**src/rtl/tla_com_ctrl_pkg.sv**
```systemverilog
// Shared definitions for the TLA pulse controller: default widths, FSM encoding
// and the saturating completed-pulse counter step.
package tla_com_ctrl_pkg;

    localparam int TLA_TOP0_0 = 3;
    localparam int TLA_LDD0_0 = 32;

    typedef enum logic [1:0] {
        ST_IDLE = 2'd0,
        ST_HIGH = 2'd1,
        ST_GAP  = 2'd2
    } tla_state_e;

    function automatic logic [15:0] sat_inc16(input logic [15:0] v);
        return (v == 16'hFFFF) ? v : v + 16'd1;
    endfunction

endpackage

```
**src/rtl/tla_com_ctrl_onehot_dec.sv**
```systemverilog
// Binary window select to one-hot channel enable.
module tla_onehot_dec #(
    parameter int W = 3
) (
    input  logic [W-1:0]        sel,
    output logic [(1<<W)-1:0]   onehot
);

    always_comb begin
        onehot      = '0;
        onehot[sel] = 1'b1;
    end

endmodule

```
**src/rtl/tla_com_ctrl.sv**
```systemverilog
// Pulse/gap sequencer: an accepted open drives a single or repeating pulse on
// the selected channel until it finishes or is closed.
//
// state   | meaning
// IDLE    | waiting for an open with nonzero pulse length
// HIGH    | pulse asserted, timer counts latched pulse length
// GAP     | repeat mode only, pulse low, timer counts latched gap length
module tla_com_ctrl
    import tla_com_ctrl_pkg::*;
#(
    parameter int TOP0_0 = TLA_TOP0_0,
    parameter int LDD0_0 = TLA_LDD0_0
) (
    input  logic                     Ga_clk200,
    input  logic                     Gc_rst,
    input  logic                     Ga_com_open,
    input  logic                     Ga_com_close,
    input  logic                     Ga_cap_mode,
    input  logic [TOP0_0-1:0]        Ga_com_wdis,
    input  logic [LDD0_0-1:0]        Ga_com_plus,
    input  logic [LDD0_0-1:0]        Ga_cap_plus,
    output logic                     Ga_pulse,
    output logic [(1<<TOP0_0)-1:0]   Ga_chan_en,
    output logic [TOP0_0-1:0]        Ga_wdis,
    output logic                     Ga_busy,
    output logic                     Ga_err,
    output logic [15:0]              Ga_cnt
);

    localparam logic [LDD0_0-1:0] TMR_ONE = {{(LDD0_0-1){1'b0}}, 1'b1};

    tla_state_e          state_q, state_d;
    logic                mode_q, mode_d;
    logic [TOP0_0-1:0]   wdis_q, wdis_d;
    logic [LDD0_0-1:0]   plus_q, plus_d;
    logic [LDD0_0-1:0]   gap_q, gap_d;
    logic [LDD0_0-1:0]   tmr_q, tmr_d;
    logic [15:0]         cnt_q, cnt_d;
    logic                err_d;
    logic [(1<<TOP0_0)-1:0] chan_d;

    tla_onehot_dec #(.W(TOP0_0)) u_dec (
        .sel    (wdis_d),
        .onehot (chan_d)
    );

    always_comb begin
        state_d = state_q;
        mode_d  = mode_q;
        wdis_d  = wdis_q;
        plus_d  = plus_q;
        gap_d   = gap_q;
        tmr_d   = tmr_q;
        cnt_d   = cnt_q;
        err_d   = 1'b0;
        unique case (state_q)
            ST_IDLE: begin
                if (Ga_com_open && !Ga_com_close) begin
                    if (Ga_com_plus == '0) begin
                        err_d = 1'b1;
                    end else begin
                        mode_d  = Ga_cap_mode;
                        wdis_d  = Ga_com_wdis;
                        plus_d  = Ga_com_plus;
                        gap_d   = (Ga_cap_plus == '0) ? TMR_ONE : Ga_cap_plus;
                        tmr_d   = Ga_com_plus;
                        cnt_d   = '0;
                        state_d = ST_HIGH;
                    end
                end
            end
            ST_HIGH: begin
                // close takes priority over a pulse completing on the same edge
                if (Ga_com_close) begin
                    state_d = ST_IDLE;
                end else if (tmr_q == TMR_ONE) begin
                    cnt_d = sat_inc16(cnt_q);
                    if (mode_q) begin
                        state_d = ST_GAP;
                        tmr_d   = gap_q;
                    end else begin
                        state_d = ST_IDLE;
                    end
                end else begin
                    tmr_d = tmr_q - TMR_ONE;
                end
            end
            ST_GAP: begin
                if (Ga_com_close) begin
                    state_d = ST_IDLE;
                end else if (tmr_q == TMR_ONE) begin
                    state_d = ST_HIGH;
                    tmr_d   = plus_q;
                end else begin
                    tmr_d = tmr_q - TMR_ONE;
                end
            end
            default: state_d = ST_IDLE;
        endcase
    end

    // Outputs are registered from next-state so they line up with the state.
    always_ff @(posedge Ga_clk200 or posedge Gc_rst) begin
        if (Gc_rst) begin
            state_q    <= ST_IDLE;
            mode_q     <= 1'b0;
            wdis_q     <= '0;
            plus_q     <= '0;
            gap_q      <= '0;
            tmr_q      <= '0;
            cnt_q      <= '0;
            Ga_pulse   <= 1'b0;
            Ga_chan_en <= '0;
            Ga_wdis    <= '0;
            Ga_busy    <= 1'b0;
            Ga_err     <= 1'b0;
        end else begin
            state_q    <= state_d;
            mode_q     <= mode_d;
            wdis_q     <= wdis_d;
            plus_q     <= plus_d;
            gap_q      <= gap_d;
            tmr_q      <= tmr_d;
            cnt_q      <= cnt_d;
            Ga_pulse   <= (state_d == ST_HIGH);
            Ga_chan_en <= (state_d == ST_HIGH) ? chan_d : '0;
            Ga_wdis    <= (state_d != ST_IDLE) ? wdis_d : '0;
            Ga_busy    <= (state_d != ST_IDLE);
            Ga_err     <= err_d;
        end
    end

    assign Ga_cnt = cnt_q;

endmodule

```
**config.mk**
```make
export PLATFORM = asap7
export DESIGN_NAME = tla_com_ctrl
export DESIGN_NICKNAME = d
export VERILOG_FILES = /design/src/rtl/tla_com_ctrl_pkg.sv /design/src/rtl/tla_com_ctrl_onehot_dec.sv /design/src/rtl/tla_com_ctrl.sv
export SDC_FILE = /design/constraint.sdc
export NUM_CORES = 1
export LEC_CHECK = 0
export BUFFER_PORTS_ARGS = -buffer_cell BUFx2_ASAP7_75t_R
export CORE_MARGIN = 2.5
export CORE_UTILIZATION = 45
export CORNER = TC
export CTS_CLUSTER_DIAMETER = 25
export DETAILED_ROUTE_END_ITERATION = 8
export PLACE_DENSITY = 0.79
export SYNTH_ARGS = -nofsm -noshare
export SYNTH_HDL_FRONTEND = slang
export SYNTH_SLANG_ARGS = --single-unit
```
**constraint.sdc**
```tcl
# times in ps, capacitances in fF
create_clock -name Ga_clk200 -period 380 [get_ports Ga_clk200]
set_input_delay 38 -clock Ga_clk200 [delete_from_list [all_inputs] [get_ports Ga_clk200]]
set_output_delay 38 -clock Ga_clk200 [all_outputs]
set_load 0.5 [all_outputs]
```
==> results of run 1 <==
==> layout make-up <==
class / count / area [um^2]
Multi-Input combinational cell: 487 / 50.7
Inverter: 58 / 2.62
Clock inverter: 13 / 2.03
Tap cell: 112 / 3.27
Sequential cell: 131 / 49.7
Fill cell: 1078 / 90.8
Timing Repair Buffer: 295 / 23.3
Clock buffer: 19 / 3.75
Tie cell: 131 / 5.73
==> where the power goes <==
part	switching [mW]	leakage, nW	internal (mW)
Combinational	0.169	74.7	0.173
Sequential	0.0548	23.0	0.427
Clock	0.196	7.36	0.226
Total	0.419	105	0.825
==> critical path: cells and delay by family, from the launching register on <==
| family | cells | cell delay (ps) |
|---|---|---|
| flops | 1 | 59 |
| simple gates | 5 | 192 |
| buf+inv | 2 | 53 |
| compound gates | 2 | 37 |
==> cells in the mapped netlist, types with 5 or more instances <==
master | count | share of area
OR4x1 | 14 | 0.013
OA21x2 | 95 | 0.091
AND2x2 | 28 | 0.023
AOI21x1 | 14 | 0.015
AND4x1 | 26 | 0.025
AO21x1 | 48 | 0.039
OR5x1 | 9 | 0.0099
OAI21x1 | 32 | 0.035
AND3x1 | 34 | 0.028
INVx1 | 54 | 0.022
DFFASRHQNx1 | 131 | 0.47
XNOR2x2 | 6 | 0.0090
NOR2x1 | 15 | 0.012
AOI22x1 | 11 | 0.015
AO32x1 | 14 | 0.015
OAI22x1 | 14 | 0.019
NAND2x1 | 65 | 0.053
OR3x1 | 8 | 0.0066
OA22x2 | 11 | 0.015
OA211x2 | 6 | 0.0066
XOR2x2 | 5 | 0.0075
BUFx2 | 34 | 0.023
AND5x1 | 13 | 0.014
OR2x2 | 6 | 0.0049
==> flip-flops by register name, indices dropped and copies added (netlist names) <==
signal and flops:
state_q 1, Ga_busy 1, Ga_pulse 1, tmr_q 32, Ga_chan_en 8, Ga_err 1
Ga_wdis 3, wdis_q 3, plus_q 32, gap_q 32, Ga_cnt 16, mode_q 1
==> final timing paths <==
check                                     start  slack (ps)         end  depth (start not counted)
worst max-delay path                  tmr_q[17]           9   tmr_q[10]                          9
worst min-delay path            Ga_com_plus[25]           3  plus_q[25]                          3
worst max register to register        tmr_q[17]           9   tmr_q[10]                          9
worst min register to register         gap_q[0]          62    gap_q[0]                          1
max in group asynchronous                Gc_rst         310   gap_q[11]                          5
min in group asynchronous                Gc_rst           9   Ga_cnt[1]                          5
==> kinds of logic after synthesis <==
| family | count (synthesis) | synth area share |
|---|---|---|
| buffers and inverters | 100 | 0.0578 |
| other | 1 | 0.000411 |
| AND/OR/NAND/NOR | 223 | 0.197 |
| flip-flops | 131 | 0.466 |
| XOR/XNOR | 11 | 0.0166 |
| AO/OA/AOI/OAI | 253 | 0.262 |
==> routing by layer <==
layer	share of wire	wire length [um]	global-route usage	vias to the layer above
M7	0	0	0	-
M4	0.15	428	0.0310	116
M5	0.065	189	0.0357	0
M3	0.48	1410	0.168	808
M1	-	-	-	3259
M2	0.31	895	0.178	4936
M6	0	0	0	0
==> metrics by stage <==
stage | setup WS, ps | cells | utilization
3_3_place_gp | -4.67 | 1081 | 0.541
5_1_grt | 0.243 | 1246 | 0.608
6_report | 8.78 | 1246 | 0.608
4_1_cts | 7.05 | 1244 | 0.607
3_5_place_dp | -6.71 | 1081 | 0.541
2_1_floorplan | 1.74 | 849 | -
==> cell usage in the layout, fill, tap and decap left out, types with 5 or more instances in the layout <==
cell	netlist	layout
AND2x2	28	28
AND3x1	34	34
AND4x1	26	26
AND5x1	13	13
AO21x1	48	47
AO32x1	14	14
AOI21x1	14	14
AOI22x1	11	11
BUFx10	0	17
BUFx2	34	234
BUFx3	3	47
BUFx6f	3	13
DFFASRHQNx1	131	131
INVx1	54	53
NAND2x1	65	65
NOR2x1	15	15
OA211x2	6	6
OA21x2	95	95
OA22x2	11	11
OAI21x1	32	32
OAI22x1	14	14
OR2x2	6	6
OR3x1	8	8
OR4x1	14	14
OR5x1	9	9
TIEHIx1	1	131
XNOR2x2	6	6
XOR2x2	5	5
==> timing repair <==
action	4_1_cts	5_1_grt
hold buffers	131	2
hold endpoints to repair	134	2
setup endpoints to repair	0	10
gates resized for setup	0	2
==> summary.md, run 1 <==
| Metric | Value |
|---|---|
| Syn_area_per_cell | `approximately 0.15 um^2` |
| Syn Inst Count | `719` |
| Largest net degree at the start of global routing | `70` |
| Fraction of registers with async set/reset | `1.00` |
| Leak | `105 nW` |
| Final wirelength | `2930 um` |
| Setup Crit Path Kind | `flip-flop to flip-flop` |
| First-pass GRT wire length | `around 4500 um` |
| Setup bufs post-CTS | `0` |
| Setup TNS | `0 ps` |
| Worst Path Arrival | `431 ps` |
| Worst-Skew Late Latency | `between 80 and 90 ps` |
| Power density over cell area | `slightly below 9000 mW/mm^2` |
| Fin nets | `1193` |
| Fmax | `between 2000 and 3000 MHz` |
| DR vias/cell | `7.32` |
| Slew Viols, Final | `0` |
| Die Width | `just over 20 um` |
| Final HPWL DP | `approximately 2100 um` |
| Initial Util | `0.459` |
| Die Y | `slightly above 20 um` |
| CP max FO | `17` |
| H-tree levels | `4` |
| Slew at the pin with the worst max-slew slack | `about 130 ps` |
| Unrepaired setup endpoints after global routing | `no` |
| DR iter-0 viols | `245` |
| Area Growth Syn to Fin | `32.4%` |
| Routed Antenna Nets | `0` |
| Final hold violations | `0` |
| Total Routing Usage GR | `0.0840` |
| Setup Skew | `~8.6 ps` |
| Die Footprint | `between 400 and 500 um^2` |
| Vias | `9119` |
| DR WL/cell | `between 2 and 2.5 um` |
| Mapped Area | `107 um^2` |
| Routability congestion estimate from global placement | `just under 0.6` |
| CP startpoint kind | `flip-flop` |
| Total power | `1.24 mW` |
| Grt ovf | `0` |
| Final worst-path cycle share | `0.977` |
| DRC viols | `0` |
| Final min period | `between 300 and 400 ps` |
| PortBufs | `101` |
| Share of layout cells above drive strength 1 | `0.438` |
| Crit path required time | `440 ps` |
| Library cells used by synthesis | `37` |
| CTS tree | `built` |
| Critical Path End Type | `flip-flop` |
| Worst min-delay path category | `input port to flip-flop` |
| Final setup fails | `0` |
| # IOs | `102` |
| Max-cap violation count | `0` |
| Max stage delay on crit path | `roughly 60 ps` |
| Vias in the first global route | `~8300` |
| Critical path cell sequence | `AND5x1 > AND5x1 > AND4x1 > AND3x1 > OR3x2 > INVx2 > BUFx6f > OA21x2 > OAI22x1` |
| Inserted Diodes | `0` |
| Register bit total from synthesis | `131` |
| Slowest stage cell, crit path | `DFFASRHQNx1` |
| Final instance area | `141 um^2` |
| Worst slew margin | `0.608` |
| Critical path's most frequent cell | `AND5x1` |
| Num Clock Sinks | `between 100 and 150` |
| TritonRoute pass-1 iters | `4` |
| Register area share after synthesis | `0.466` |
| Status | `completed` |
| Main synth FF type | `DFFASRHQNx1` |
| CTS root buf | `BUFx4` |
| Clock Path Buffers | `2` |
| Placeable core area | `between 200 and 250 um^2` |
| Post-place instance area | `approximately 130 um^2` |
| Worst vdd ir | `roughly 0.0041 V` |
| Ys Warns | `1` |
| Fin Hold WS | `approximately 2.6 ps` |
| Reg clk slew, reported paths | `16 ps` |
| TritonCTS buffer count | `17` |
| Row count | `56` |
No activity file was read; power rests on OpenSTA's default activity.
==> run 2: changes to the inputs <==
Settings changed: CELL_PAD_IN_SITES_DETAIL_PLACEMENT set to 1, CELL_PAD_IN_SITES_GLOBAL_PLACEMENT set to 1, CORE_UTILIZATION 45 to 43, CTS_CLUSTER_DIAMETER 25 to not set, GPL_ROUTABILITY_DRIVEN set to 0, PLACE_DENSITY 0.79 to 0.88.
==> run 2 against run 1 <==
The run now ends with negative setup slack unresolved. Critical path type unchanged. Clock skew down 1.5 ps. Highest routed layer is now M6. Worst hold slack gained 2.5 ps. Critical endpoint unchanged. Cell count is 0.72% higher.
==> summary.md, run 2 (synthesis gave the netlist of run 1 again) <==
| Metric | Value |
|---|---|
| Share of layout cells above drive strength 1 | `0.443 (+0.00520)` |
| Total Routing Usage GR | `0.103 (+0.0189)` |
| DR iter-0 viols | `243 (-0.82%)` |
| Clock Path Buffers | `2 (unchanged)` |
| Final worst-path cycle share | `1.00 (+0.0246)` |
| CTS tree | `built` |
| Setup WS post-layout | `-0.568 ps (-9.34 ps)` |
| Die Y | `20.7 um (+1.7%)` |
| Fin nets | `1200 (+0.59%)` |
| Slowest stage cell, crit path | `DFFASRHQNx1` |
| Critical path launch point | `tmr_q[29]` |
| DR WL/cell | `3.05 um (+30%)` |
| Worst vdd ir | `0.00320 V (-22%)` |
| Worst min-delay path category | `input port to flip-flop` |
| Setup TNS | `-0.568 ps (-0.568 ps)` |
| Hold Path Origin | `Ga_com_plus[30]` |
| Vias in the first global route | `9103 (+10%)` |
| Final wirelength | `3830 um (+31%)` |
| Initial Util | `0.442 (-0.0174)` |
| Worst Path Arrival | `440 ps (+9 ps)` |
| Worst slew margin | `0.413 (-0.195)` |
| Failing checks | `negative setup slack` |
| Reg clk slew, reported paths | `16 ps (about the same)` |
| Worst r2r src | `tmr_q[29]` |
| H-tree levels | `4 (unchanged)` |
| CP max FO | `10 (-7)` |
| Die Width | `20.7 um (+1.7%)` |
| Leak | `105 nW (+0.31%)` |
| Power density over cell area | `8880 mW/mm^2 (+0.73%)` |
| DP Worst Slack | `-0.721 ps (+5.98 ps)` |
| Routed Antenna Nets | `0 (unchanged)` |
| Most frequent cells in the layout | `BUFx2, DFFASRHQNx1, TIEHIx1` |
| Die Footprint | `430 um^2 (+3.5%)` |
| Final hold violations | `0 (unchanged)` |
| Placeable core area | `241 um^2 (+3.9%)` |
| Status | `finished with violations` |
| Commonest non-fill, non-tap cell in the layout | `BUFx2` |
| Sw power | `0.453 mW (+8.0%)` |
| Final setup fails | `1 (+1)` |
| DR vias/cell | `7.86 (+7.4%)` |
| TritonCTS buffer count | `17 (unchanged)` |
| Switching fraction of total power | `0.359 (+0.0215)` |
| Regs by FF count | `gap_q (32), plus_q (32), tmr_q (32)` |
| Power share of the clock group | `0.329 (-0.009)` |
| Area Growth Syn to Fin | `33.4%` |
| Inserted Diodes | `0 (unchanged)` |
| P_int | `0.810 mW (-1.8%)` |
| Worst path depth | `9 (unchanged)` |
| Critical path cell sequence | `AND4x1 > AND5x1 > AND4x2 > AND3x1 > OR3x2 > INVx2 > BUFx4f > OA21x2 > OAI22x1` |
| Critical Path End Type | `flip-flop` |
| Num Clock Sinks | `131 (unchanged)` |
| Fmax | `2630 MHz (-2.5%)` |
| CP Buf/Inv Count | `2 (unchanged)` |
| Total power | `1.26 mW (+1.5%)` |
| End of the critical path | `tmr_q[10]` |
| TritonRoute pass-1 iters | `4 (unchanged)` |
| CP startpoint kind | `flip-flop` |
| Slew Viols, Final | `0 (unchanged)` |
| DRC viols | `0 (unchanged)` |
| Worst-Skew Late Latency | `87 ps (about the same)` |
| Crit path required time | `439 ps (about the same)` |
| # IOs | `102 (unchanged)` |
| Grt ovf | `0 (unchanged)` |
| PortBufs | `101 (unchanged)` |
| Max stage delay on crit path | `72 ps (+13 ps)` |
| R2r setup slk | `-0.6 ps (-9 ps)` |
| CTS root buf | `BUFx4` |
| Worst r2r dst | `tmr_q[10]` |
| Row count | `57 (+1.8%)` |
| Worst path top cell family by delay | `simple AND/OR/NAND/NOR gates` |
| Slew at the pin with the worst max-slew slack | `188 ps (+62.5 ps)` |
| Fillers | `1734 (+61%)` |
| First-pass GRT wire length | `5530 um (+24%)` |
| Reg2Reg Depth | `9 (unchanged)` |
| Vias | `9860 (+8.1%)` |
| Setup Crit Path Kind | `flip-flop to flip-flop` |
| Sequential share of power | `0.386 (about the same)` |
| Setup Skew | `7.13 ps (-1.47 ps)` |
| Final HPWL DP | `2260 um (+8.0%)` |
| Final min period | `381 ps (+9.34 ps)` |
| Max-cap violation count | `0 (unchanged)` |
| Largest net degree at the start of global routing | `52 (-26%)` |
| Combinational share of power | `0.285 (+0.010)` |
## run 2: cell count changes in the layout (fill, tap and decap cells not counted), sizes merged
cell,before,now
CKINVDC,3,5
INV,68,67
BUF,314,320
## run 2: power groups by stage
| stage | Clock (mW) | Combinational [mW] | Sequential (mW) |
|---|---|---|---|
| 2_1_floorplan | 0 | 0.226 | 0.490 |
| 3_3_place_gp | 0 | 0.309 | 0.486 |
| 3_5_place_dp | 0 | 0.314 | 0.488 |
| 4_1_cts | 0.409 | 0.341 | 0.481 |
| 5_1_grt | 0.428 | 0.371 | 0.489 |
| 6_report | 0.415 | 0.360 | 0.487 |
## run 2: worst min-delay path: stages
cell      delay, ps
BUFx2            16
BUFx2            23
AOI211x1         17
OAI22x1           9
## run 2: final cells by class
class                      count  area (um^2)  share of cell area
sequential                   131         49.7               0.349
tie                          131         5.73              0.0403
tap                          114         3.32              0.0234
multi-input combinational    487         51.0               0.359
clock buffer                  18         3.44              0.0242
inverter                      58         2.62              0.0185
clock inverter                14         2.52              0.0177
timing repair buffer         302         23.8               0.167
## run 2: through the flow
step	cells	area (um^2)	hold WS, ps	util
after floorplan	849	112	34.9	-
after global placement	1086	126	56.4	0.521
after detailed placement	1086	126	56.4	0.521
after CTS	1249	141	0.0804	0.586
after global routing	1255	142	1.08	0.590
final	1255	142	5.08	0.590
## run 2: layer usage
layer / wire length (um) / track usage
M2: 1110 / 0.201
M3: 2010 / 0.225
M7: 0 / 0
M5: 207 / 0.0387
M4: 491 / 0.0338
M6: 2 / 0
## run 2: how the worst min path moves through the flow
stage	slack (ps)	depth (start not counted)	endpoint
after floorplan	35	1	state_q[1]
after detailed placement	56	2	state_q[1]
after CTS	0.08	3	plus_q[19]
final	5	4	tmr_q[30]
after global routing	1	4	tmr_q[30]
after global placement	56	2	state_q[1]
## run 2: repair_timing
action / CTS / global route
hold buffers: 130 / 6
gates resized for setup: 0 / 6
endpoints found under the hold margin: 130 / 8
setup buffers: 1 / 0
pin swaps: 0 / 1
setup endpoints to repair: 6 / 21
